### src/rtl/uart_rx_sampler.sv
// ---------------------------------------------------------------------------
// uart_rx_sampler
//
// Oversampling UART receiver. The serial line is synchronised, then sampled
// by a state machine running off a free-running oversample tick. Each bit is
// sampled once, at the middle of its bit period. That point is found by
// re-centring on the middle of the start bit.
//
// Parameters
//   OVERSAMPLE : oversample ticks per bit period (even, >= 4)
//   DATA_WIDTH : data bits per frame, sent LSB first
//   BAUD_DIV   : UCLK cycles per oversample tick (>= 2)
//
// Ports
//   UCLK       : clock, all state updates on the rising edge
//   reset      : asynchronous active-low reset
//   rx         : asynchronous serial input, idle high
//   rx_dout    : last correctly framed word
//   rx_done_tk : one-cycle pulse when rx_dout is updated (FIFO write strobe)
//   frame_err  : one-cycle pulse when the stop bit is sampled low
//   busy       : high whenever a frame is in progress (state not IDLE)
// ---------------------------------------------------------------------------
module uart_rx_sampler #(
    parameter int OVERSAMPLE = 16,
    parameter int DATA_WIDTH = 8,
    parameter int BAUD_DIV   = 54
) (
    input  logic                  UCLK,
    input  logic                  reset,
    input  logic                  rx,
    output logic [DATA_WIDTH-1:0] rx_dout,
    output logic                  rx_done_tk,
    output logic                  frame_err,
    output logic                  busy
);

    localparam int SW = $clog2(OVERSAMPLE);
    localparam int NW = (DATA_WIDTH > 1) ? $clog2(DATA_WIDTH) : 1;
    localparam int TW = $clog2(BAUD_DIV);

    localparam logic [1:0] ST_IDLE  = 2'd0;
    localparam logic [1:0] ST_START = 2'd1;
    localparam logic [1:0] ST_DATA  = 2'd2;
    localparam logic [1:0] ST_STOP  = 2'd3;

    localparam logic [SW-1:0] S_HALF = SW'(OVERSAMPLE / 2 - 1);
    localparam logic [SW-1:0] S_LAST = SW'(OVERSAMPLE - 1);
    localparam logic [NW-1:0] N_LAST = NW'(DATA_WIDTH - 1);
    localparam logic [TW-1:0] T_LAST = TW'(BAUD_DIV - 1);

    logic                  rx_meta;
    logic                  rx_s;
    logic [TW-1:0]         tick_cnt;
    logic                  tick;
    logic [1:0]            state;
    logic [SW-1:0]         s;
    logic [NW-1:0]         n;
    logic [DATA_WIDTH-1:0] shift_reg;

    // Two-flop synchroniser. Both flops reset to the idle level so that a
    // reset release cannot look like a start-bit falling edge.
    always_ff @(posedge UCLK or negedge reset) begin
        if (!reset) begin
            rx_meta <= 1'b1;
            rx_s    <= 1'b1;
        end else begin
            rx_meta <= rx;
            rx_s    <= rx_meta;
        end
    end

    // Free-running oversample tick generator. It is never re-aligned to the
    // line. Start-bit centring absorbs the phase error, which is at most one tick.
    always_ff @(posedge UCLK or negedge reset) begin
        if (!reset) begin
            tick_cnt <= '0;
        end else if (tick_cnt == T_LAST) begin
            tick_cnt <= '0;
        end else begin
            tick_cnt <= tick_cnt + TW'(1);
        end
    end

    assign tick = (tick_cnt == T_LAST);

    // Frame state machine. IDLE reacts to the falling edge on any cycle;
    // every other transition waits for a tick. START checks the line again at
    // mid-bit to reject glitches. After that, s restarts at 0, so each later
    // sample at s == OVERSAMPLE-1 falls in the middle of its bit.
    // The output pulses default low, so each one lasts exactly one cycle.
    always_ff @(posedge UCLK or negedge reset) begin
        if (!reset) begin
            state      <= ST_IDLE;
            s          <= '0;
            n          <= '0;
            shift_reg  <= '0;
            rx_dout    <= '0;
            rx_done_tk <= 1'b0;
            frame_err  <= 1'b0;
        end else begin
            rx_done_tk <= 1'b0;
            frame_err  <= 1'b0;
            case (state)
                ST_IDLE: begin
                    if (!rx_s) begin
                        state <= ST_START;
                        s     <= '0;
                    end
                end
                ST_START: begin
                    if (tick) begin
                        if (s == S_HALF) begin
                            s <= '0;
                            n <= '0;
                            if (!rx_s) begin
                                state <= ST_DATA;
                            end else begin
                                state <= ST_IDLE;
                            end
                        end else begin
                            s <= s + SW'(1);
                        end
                    end
                end
                ST_DATA: begin
                    if (tick) begin
                        if (s == S_LAST) begin
                            s         <= '0;
                            shift_reg <= {rx_s, shift_reg[DATA_WIDTH-1:1]};
                            if (n == N_LAST) begin
                                state <= ST_STOP;
                            end else begin
                                n <= n + NW'(1);
                            end
                        end else begin
                            s <= s + SW'(1);
                        end
                    end
                end
                ST_STOP: begin
                    if (tick) begin
                        if (s == S_LAST) begin
                            state <= ST_IDLE;
                            s     <= '0;
                            if (rx_s) begin
                                rx_dout    <= shift_reg;
                                rx_done_tk <= 1'b1;
                            end else begin
                                frame_err  <= 1'b1;
                            end
                        end else begin
                            s <= s + SW'(1);
                        end
                    end
                end
                default: begin
                    state <= ST_IDLE;
                end
            endcase
        end
    end

    assign busy = (state != ST_IDLE);

endmodule

### config.mk
export PLATFORM = asap7
export DESIGN_NAME = uart_rx_sampler
export DESIGN_NICKNAME = d
export VERILOG_FILES = /design/src/rtl/uart_rx_sampler.sv
export SDC_FILE = /design/constraint.sdc
export NUM_CORES = 1
export LEC_CHECK = 0
export BUFFER_PORTS_ARGS = -buffer_cell BUFx4_ASAP7_75t_R
export CELL_PAD_IN_SITES_DETAIL_PLACEMENT = 1
export CELL_PAD_IN_SITES_GLOBAL_PLACEMENT = 1
export CORE_MARGIN = 2.5
export CORE_UTILIZATION = 40
export CORNER = WC
export DETAILED_ROUTE_END_ITERATION = 7
export PLACE_DENSITY_LB_ADDON = 0.12
export SLEW_MARGIN = 20
export SYNTH_ARGS = -nofsm -noshare
export SYNTH_HDL_FRONTEND = slang
export SYNTH_SLANG_ARGS = --single-unit
export TNS_END_PERCENT = 100
### constraint.sdc
# times in ps, capacitances in fF
create_clock -name UCLK -period 1175 [get_ports UCLK]
set_clock_uncertainty 10 [all_clocks]
set_input_delay 176.25 -clock UCLK [delete_from_list [all_inputs] [get_ports UCLK]]
set_output_delay 176.25 -clock UCLK [all_outputs]
set_load 5 [all_outputs]
# [After elaboration in Yosys (flattened, before gate mapping)]
# Cells that the tools add are included.
[word_totals] regBits=35 inputBits=3 elab_cells=70
[classes] addsub=3 n_eq_ne=17 muxes=31 reduce_logical=9
[ops] cell="$mux W4" n=5
[ops] cell="$mux W2" n=9
[ops] cell="$ne A2 B2 Y1 const B" n=9
[ops] cell="$mux W3" n=5
[ops] cell="$pmux W4 S3" n=1
[ops] cell="$mux W1" n=8
[ops] cell="$pmux W2 S4" n=1
[ops] cell="$reduce_and A8 Y1" n=1
[ops] cell="$add A6 B1 Y6 const B" n=1
[ops] cell="$eq A6 B6 Y1 const B" n=1
[ops] cell="$mux W6" n=1
[ops] cell="$pmux W3 S2" n=1
[ops] cell="$reduce_and A3 Y1" n=2
[ops] cell="$reduce_and A6 Y1" n=1
[ops] cell="$add A4 B1 Y4 const B" n=1
[ops] cell="$eq A2 B2 Y1 const B" n=2
[ops] cell="$eq A4 B3 Y1 const B" n=1
[ops] cell="$eq A4 B4 Y1 const B" n=1
[ops] cell="$reduce_and A4 Y1" n=1
[ops] cell="$reduce_bool A2 Y1" n=2
[ops] cell="$add A3 B1 Y3 const B" n=1
[ops] cell="$eq A3 B3 Y1 const B" n=1
[ops] cell="$eq A2 B1 Y1 const B" n=1
[ops] cell="$logic_not A2 Y1" n=1
[ops] cell="other kinds (2)" n=2

# [Logic depth before layout (Yosys ltp)]
# Gate-level depths: netlist of the first run.
[logic_depth] word_depth=5 ltp_mapped=6

# [Worst setup path after synthesis of the first run]
# Ideal clock, no wire load.
[synth_timing] kind="register to register" start="register tick_cnt[0]" end="register n[2]" setup_ps=39.4 arrival_time_ps=387.7 t_required_ps=1125.6 path_slack_ps=738.0 path_stages_with_launch=7 n_path_buf=2 path_cell_list="DFFASRHQNx1 BUFx6f OR3x1 OR5x2 BUFx6f AO211x2 OAI22x1"
[synth_via] elab_chain_len=3
[synth_lines] item="start, declared" line_no="53" rtl="logic [TW-1:0] tick_cnt;"
[synth_lines] item="start signal, assigned" line_no="80" rtl="tick_cnt <= tick_cnt + TW'(1);"
[synth_lines] item="$eq A6 B6 Y1 (*)" line_no="84" rtl="assign tick = (tick_cnt == T_LAST);"
[synth_lines] item="$ne A2 B2 Y1 (no source line)"
[synth_lines] item="$reduce_and A6 Y1 (no source line) (*)"
[synth_lines] item="end signal, assigned" line_no="133" rtl="n <= n + NW'(1);"
[synth_lines] item="end, declared" line_no="57" rtl="logic [NW-1:0] n;"
# Every way passes the cells marked *; elsewhere a longest branch is shown, timed or not.
# A chain may end at the register's enable or synchronous reset.

# [Final worst setup path of the first run]
[layout_timing] start="register state[0]" end="output port busy"
[layout_via] elab_chain_len=1
[layout_lines] item="start, declared" line_no="55" rtl="logic [1:0] state;"
[layout_lines] item="start signal, assigned" line_no="93" rtl="state <= ST_IDLE;"
[layout_lines] item="start signal, assigned" line_no="106" rtl="state <= ST_START;"
[layout_lines] item="start signal, assigned" line_no="116" rtl="state <= ST_DATA;"
[layout_lines] item="$reduce_bool A2 Y1" line_no="163" rtl="assign busy = (state != ST_IDLE);"
[layout_lines] item="end, declared" line_no="34" rtl="output logic busy"
# No other way between the ends.

==> flow_metrics.tcl, run 1 <==
set metrics [dict create \
    outcome "completed" \
    synthToLayoutAreaGrowth_pct 15.8 \
    avgRoutedWirePerCell_um 1.90 \
    crit_type "reg -> out" \
    rsz0062_at_grt "no" \
    fp.dieH_um 13.3 \
    drv_cap 0 \
    hold_buffers 0 \
    cp-start-kind "flop" \
    first_iter_violations 37 \
    grt_max_degree 36 \
    ys_seq_area_frac 0.483 \
    dp_hpwl_um 399 \
    ys_types 32 \
    vias_per_cell 6.58 \
    powerDensity_mw_per_mm2 1080 \
    fmax_mhz 1700 \
    max_stage_delay_ps 156 \
    worstSetupEndpointType "primary output" \
    core_um2 64.3 \
    cp_cell_sequence "AND2x2 > INVx1 > BUFx4" \
    cts.path.max_buffers 2 \
    tightest_slew_ps 159 \
    hold_class "reg -> reg" \
    synth_top_area_frac 0.483 \
    synth_top_area_cell "DFFASRHQNx1" \
    grt_pass1_wl_um 894 \
    worst_ep_required_time_ps 989 \
    clockRootBuffer "BUFx2" \
    p_leak_nw 354 \
    drc 0 \
    setup_violations 0 \
    wl_um 547 \
    finalSetupTns_ps 0 \
    fp-row-count 29 \
    synth_common_cells "DFFASRHQNx1, INVx1, AND4x1" \
    wl_m4_um 49 \
    dp_cells 280 \
    dieArea_um2 177 \
    worstSkewPairLatency_ps 77 \
    crit_slowest_cell "DFFASRHQNx1" \
    firstDrtPassIters 4 \
    postSynthAreaPerCell_um2 0.149 \
    period_share 0.501 \
    chipWidth_um 13.3 \
    cp_data_arrival_time_ps 403 \
    cts_tree "done" \
    m2Wirelength_um 220 \
    cts.sinks 35 \
    hold_violations 0 \
    final_cells 288 \
    ir_worst_vdd_mv 0.377 \
    relSlewSlack 0.503 \
    async_reset_ff_frac 1.00 \
    m3_length_um 267 \
    period_minus_slack_ps 589 \
    gp_congestion 0.523 \
    cts_made_buffers 5 \
    ys.flop_type "DFFASRHQNx1" \
    cts_setup_buffers 0 \
    netlist_top_cells_area "DFFASRHQNx1, AND4x1, INVx1" \
    start_util 0.428 \
    ant_nets 0 \
    io_pins 14 \
    final_util 0.495 \
    cts.clk_slew.worst_paths_ps 48 \
    syn_inst 184 \
    post_cts_resized 0 \
    grt-ovfl-total 0 \
    synth_most_common_cell "DFFASRHQNx1" \
    synth_seq_cells 35 \
    cp_max_fo 12 \
    synth_warnings 1 \
    grtUsageTotal 0.0386 \
    layout-drive-gt1-share 0.239 \
    io_buffer_count 13 \
    antennaDiodeCount 0 \
    netlist_area_um2 27.5 \
    route.vias.total 1894 \
    final-max-slew-violation-count 0 \
    grt_pass1_vias 1784 \
    htreeDepth 2 \
    nNetsFinal 232 \
]
## kinds of logic after synthesis
kind of cell	after synthesis	share of synthesized area
and+or+nand+nor	61	0.223
xor gates and xnor gates	4	0.0233
DFF	35	0.483
AOI/OAI and AO/OA	42	0.186
buffers and inverters	41	0.0828
other	1	0.00159
## placed cells by master, fill, tap and decap left out, types with 4 or more instances in the layout
cell type    count
OA21x2          12
AO21x1           6
INVx1           32
BUFx2            7
DFFASRHQNx1     35
AND4x1          14
AOI21x1          9
OA211x2          4
OR3x1           10
BUFx4           13
OR4x1            9
AND3x1           5
NOR2x1           4
TIEHIx1         35
## final timing paths
path	cells past startpoint	endpoint	from	slack [ps]
setup / recovery	3	busy	state[0]	586
hold / removal	1	rx_s	rx_meta	57
setup reg to reg	4	shift_reg[0]	tick_cnt[0]	653
hold reg to reg	1	rx_s	rx_meta	57
max in group asynchronous	1	rx_meta	reset	973
min in group asynchronous	1	rx_done_tk	reset	105
## cell type report
class	instances	area [um2]
clock buffer	8	0.714
fill	434	32.4
inverter	32	1.40
multi-input combinational	107	11.9
sequential	35	13.3
tap	58	1.69
tie	35	1.53
timing repair buffer	13	1.33
## metal layers
metal,global-route usage,vias up,share of wire
M1,-,704,-
M2,0.0865,1101,0.40
M3,0.0722,76,0.49
M4,0.0184,13,0.090
M5,0.0115,0,0.016
M6,0,0,0
M7,0,-,0
## power by group
group	internal [mW]	leakage, nW	switching (mW)
registers	0.0163	69.5	0.0000974
logic	0.000172	273	0.00129
clock network	0.00746	10.8	0.00876
## through the flow
stage | worst slack (ps) | cell area [um2] | hold WS [ps] | total power [mW]
2_1_floorplan | 738 | 29.0 | 57.2 | 0.0180
5_1_grt | 563 | 31.8 | 59.6 | 0.0360
3_5_place_dp | 663 | 31.1 | 58.0 | 0.0187
3_3_place_gp | 675 | 31.1 | 57.9 | 0.0187
4_1_cts | 581 | 31.8 | 57.0 | 0.0349
6_report | 586 | 31.8 | 57.0 | 0.0344
## critical path: cells and delay by family (launching register included)
family	cells	cell delay, ps
AND/OR/NAND/NOR	1	62
flip-flops	1	156
buffers and inverters	2	107
Note: power is estimated with default switching activity, not from simulation.
==> run 2, diff against run 1 <==
--- a/config.mk
+++ b/config.mk
@@ -5,6 +5,7 @@
 export SDC_FILE = /design/constraint.sdc
 export NUM_CORES = 1
 export LEC_CHECK = 0
+export ABC_AREA = 1
 export BUFFER_PORTS_ARGS = -buffer_cell BUFx4_ASAP7_75t_R
 export CELL_PAD_IN_SITES_DETAIL_PLACEMENT = 1
 export CELL_PAD_IN_SITES_GLOBAL_PLACEMENT = 1
==> constraint.sdc (replaced) <==
# times in ps, capacitances in fF
create_clock -name UCLK -period 490 [get_ports UCLK]
set_clock_uncertainty 10 [all_clocks]
set_input_delay 73.5 -clock UCLK [delete_from_list [all_inputs] [get_ports UCLK]]
set_output_delay 73.5 -clock UCLK [all_outputs]
set_load 5 [all_outputs]
==> run 2 against run 1 <==
Effect of this change: synthesized cell count rose by 9.8%; non-clock buffer count rose by 2; sequential power rose by 140%; utilization fell by 1.4 points; critical endpoint is now shift_reg[6]; worst setup slack got worse by 540 ps; register-to-register slack got worse by 600 ps; power rose by 150%; final cell count rose by 9.7%; sequential share of layout area fell by 3.4 points; worst hold slack got worse by 43 ps.
==> flow_metrics.tcl, run 2 <==
set metrics [dict create \
    final_util 0.482 \
    firstDrtPassIters 3 \
    cts.path.max_buffers 2 \
    ant_nets 0 \
    finalSetupTns_ps 0 \
    m3_length_um 239 \
    crit_type "reg -> reg" \
    tightest_slew_ps 141 \
    whs_endpoint "rx_meta" \
    dp_cells 306 \
    ys.flop_type "DFFASRHQNx1" \
    async_reset_ff_frac 1.00 \
    route.vias.total 1706 \
    grt_pass1_wl_um 832 \
    synth_comb_area_leader "simple AND/OR/NAND/NOR gates" \
    synth_xor_xnor_area_share 0.0161 \
    placed_cell_area_um2 33.7 \
    fill_cells 478 \
    r2r-end "shift_reg[6]" \
    drc 0 \
    dieArea_um2 186 \
    vias_per_cell 5.40 \
    synth_compound_area_frac 0.159 \
    io_pins 14 \
    ys_types 26 \
    synth_most_common_cell "DFFASRHQNx1" \
    synth_fa_ha_area_frac 0 \
    clockRootBuffer "BUFx2" \
    ir_worst_vdd_mv 0.937 \
    dp_hpwl_um 374 \
    cts_made_buffers 5 \
    wl_um 487 \
    cts_tree "done" \
    fp-row-count 31 \
    grtUsageTotal 0.0351 \
    max_stage_delay_ps 127 \
    setup_violations 0 \
    grt_max_degree 36 \
    worst_ep_required_time_ps 527 \
    synth_common_cells "DFFASRHQNx1, INVx1, NAND2x1, OAI21x1, NAND2x2" \
    wl_m4_um 29 \
    final_cells 316 \
    outcome "completed" \
    reg2reg_depth 7 \
    synth_warnings 1 \
    cts_setup_buffers 0 \
    cp_data_arrival_time_ps 479 \
    cp_max_fo 16 \
    netlist_top_cells_area "DFFASRHQNx1, NAND2x2, OAI21x1" \
    hold_class "in -> reg" \
    syn_inst 202 \
    powerDensity_mw_per_mm2 2480 \
    r2r_setup_slack_ps 49 \
    grt_pass1_vias 1732 \
    holdCritStartpoint "rx" \
    final_area_um2 34.6 \
    ys_seq_area_frac 0.444 \
    hold_depth 2 \
    fmax_mhz 2270 \
    period_minus_slack_ps 441 \
    synth_top_area_frac 0.444 \
    hold_violations 0 \
    synth-simple-area-share 0.291 \
    worstSetupEndpointType "flop" \
    synth_top_area_cell "DFFASRHQNx1" \
    synth_seq_cells 35 \
    final_cell_mix "DFFASRHQNx1, TIEHIx1, INVx1" \
    start_util 0.416 \
    highest_layer "M5" \
    chipWidth_um 13.6 \
    io_buffer_count 13 \
    grt-ovfl-total 0 \
    htreeDepth 2 \
    r2r_start "tick_cnt[1]" \
    layout-drive-gt1-share 0.264 \
    cp-start-kind "flop" \
    relSlewSlack 0.559 \
    p_leak_nw 389 \
    fp.dieH_um 13.6 \
    cts.sinks 35 \
    synthToLayoutAreaGrowth_pct 15.8 \
    antennaDiodeCount 0 \
    m2Wirelength_um 207 \
    final-max-slew-violation-count 0 \
    period_share 0.900 \
    crit_slowest_cell "DFFASRHQNx1" \
    netlist_area_um2 29.9 \
    rsz0062_at_grt "no" \
    nNetsFinal 256 \
    gp_congestion 0.519 \
    cts.clk_slew.worst_paths_ps 53 \
    postSynthAreaPerCell_um2 0.148 \
    worstSkewPairLatency_ps 78 \
    first_iter_violations 20 \
    cp_cell_sequence "INVx3 > NOR2x2 > NAND3x2 > NOR2x2 > NAND2x2 > NAND2x1 > OAI21x1" \
    core_um2 71.9 \
    critPathMostFrequentCell "NOR2x2" \
    drv_cap 0 \
    avgRoutedWirePerCell_um 1.54 \
]
-- run 2: through the flow --
stage | hold slack, ps | setup WS (ps) | power [mW]
2_1_floorplan | 20.7 | 105 | 0.0425
3_3_place_gp | 57.6 | 60.4 | 0.0442
3_5_place_dp | 59.3 | 55.5 | 0.0442
4_1_cts | 9.10 | 46.4 | 0.0872
5_1_grt | 5.21 | 30.0 | 0.0892
6_report | 13.7 | 48.8 | 0.0857
-- run 2: worst max path at each step --
stage	from	endpoint	cells after the start
6_report	tick_cnt[1]	shift_reg[6]	7
5_1_grt	tick_cnt[1]	shift_reg[3]	7
4_1_cts	tick_cnt[1]	shift_reg[3]	7
3_5_place_dp	tick_cnt[1]	shift_reg[3]	7
3_3_place_gp	tick_cnt[1]	shift_reg[2]	7
2_1_floorplan	tick_cnt[1]	shift_reg[5]	8
-- run 2: repair_timing --
item / CTS / global route
hold endpoints to repair: 2 / 0
setup endpoints to repair: 0 / 0
hold buffers: 2 / 0
gates resized for setup: 0 / 0
-- run 2: kinds of logic (layout without fill, tap and decap cells) --
family                    after synthesis  count (layout)
and+or+nand+nor                        75              75
buffers and inverters                  43              61
DFF                                    35              35
xor gates and xnor gates                3               3
other                                   1              35
AOI/OAI and AO/OA                      45              45
-- run 2: layout make-up --
cell class              instances  area, um2  share of cell area
clock buffers                   7      0.714              0.0206
flip-flops and latches         35       13.3               0.383
repair buffers                 15       1.47              0.0425
multi-input cells             123       13.9               0.403
clock inverters                 1     0.0875             0.00253
well taps                      62       1.81              0.0522
tie cells                      35       1.53              0.0442
inverters                      38       1.79              0.0518
-- run 2: report_power, final --
| part | switching [mW] | internal (mW) | leakage, nW | total [mW] |
|---|---|---|---|---|
| Combinational | 0.00298 | 0.000545 | 306 | 0.00383 |
| Sequential | 0.000166 | 0.0390 | 69.5 | 0.0392 |
| Clock | 0.0229 | 0.0197 | 12.7 | 0.0427 |
| Total | 0.0261 | 0.0593 | 389 | 0.0857 |
-- run 2: critical path: cells and delay by family, from the launching register on --
family / cells / cell delay [ps]
and+or+nand+nor: 5 / 223
DFF: 1 / 127
buffers and inverters: 1 / 26
AOI/OAI and AO/OA: 1 / 17
-- run 2: routing by layer --
| metal | vias to the layer above | GRT usage |
|---|---|---|
| M7 | - | 0 |
| M6 | 0 | 0 |
| M5 | 0 | 0.00906 |
| M4 | 13 | 0.0154 |
| M3 | 38 | 0.0678 |
| M2 | 971 | 0.0785 |
| M1 | 684 | - |
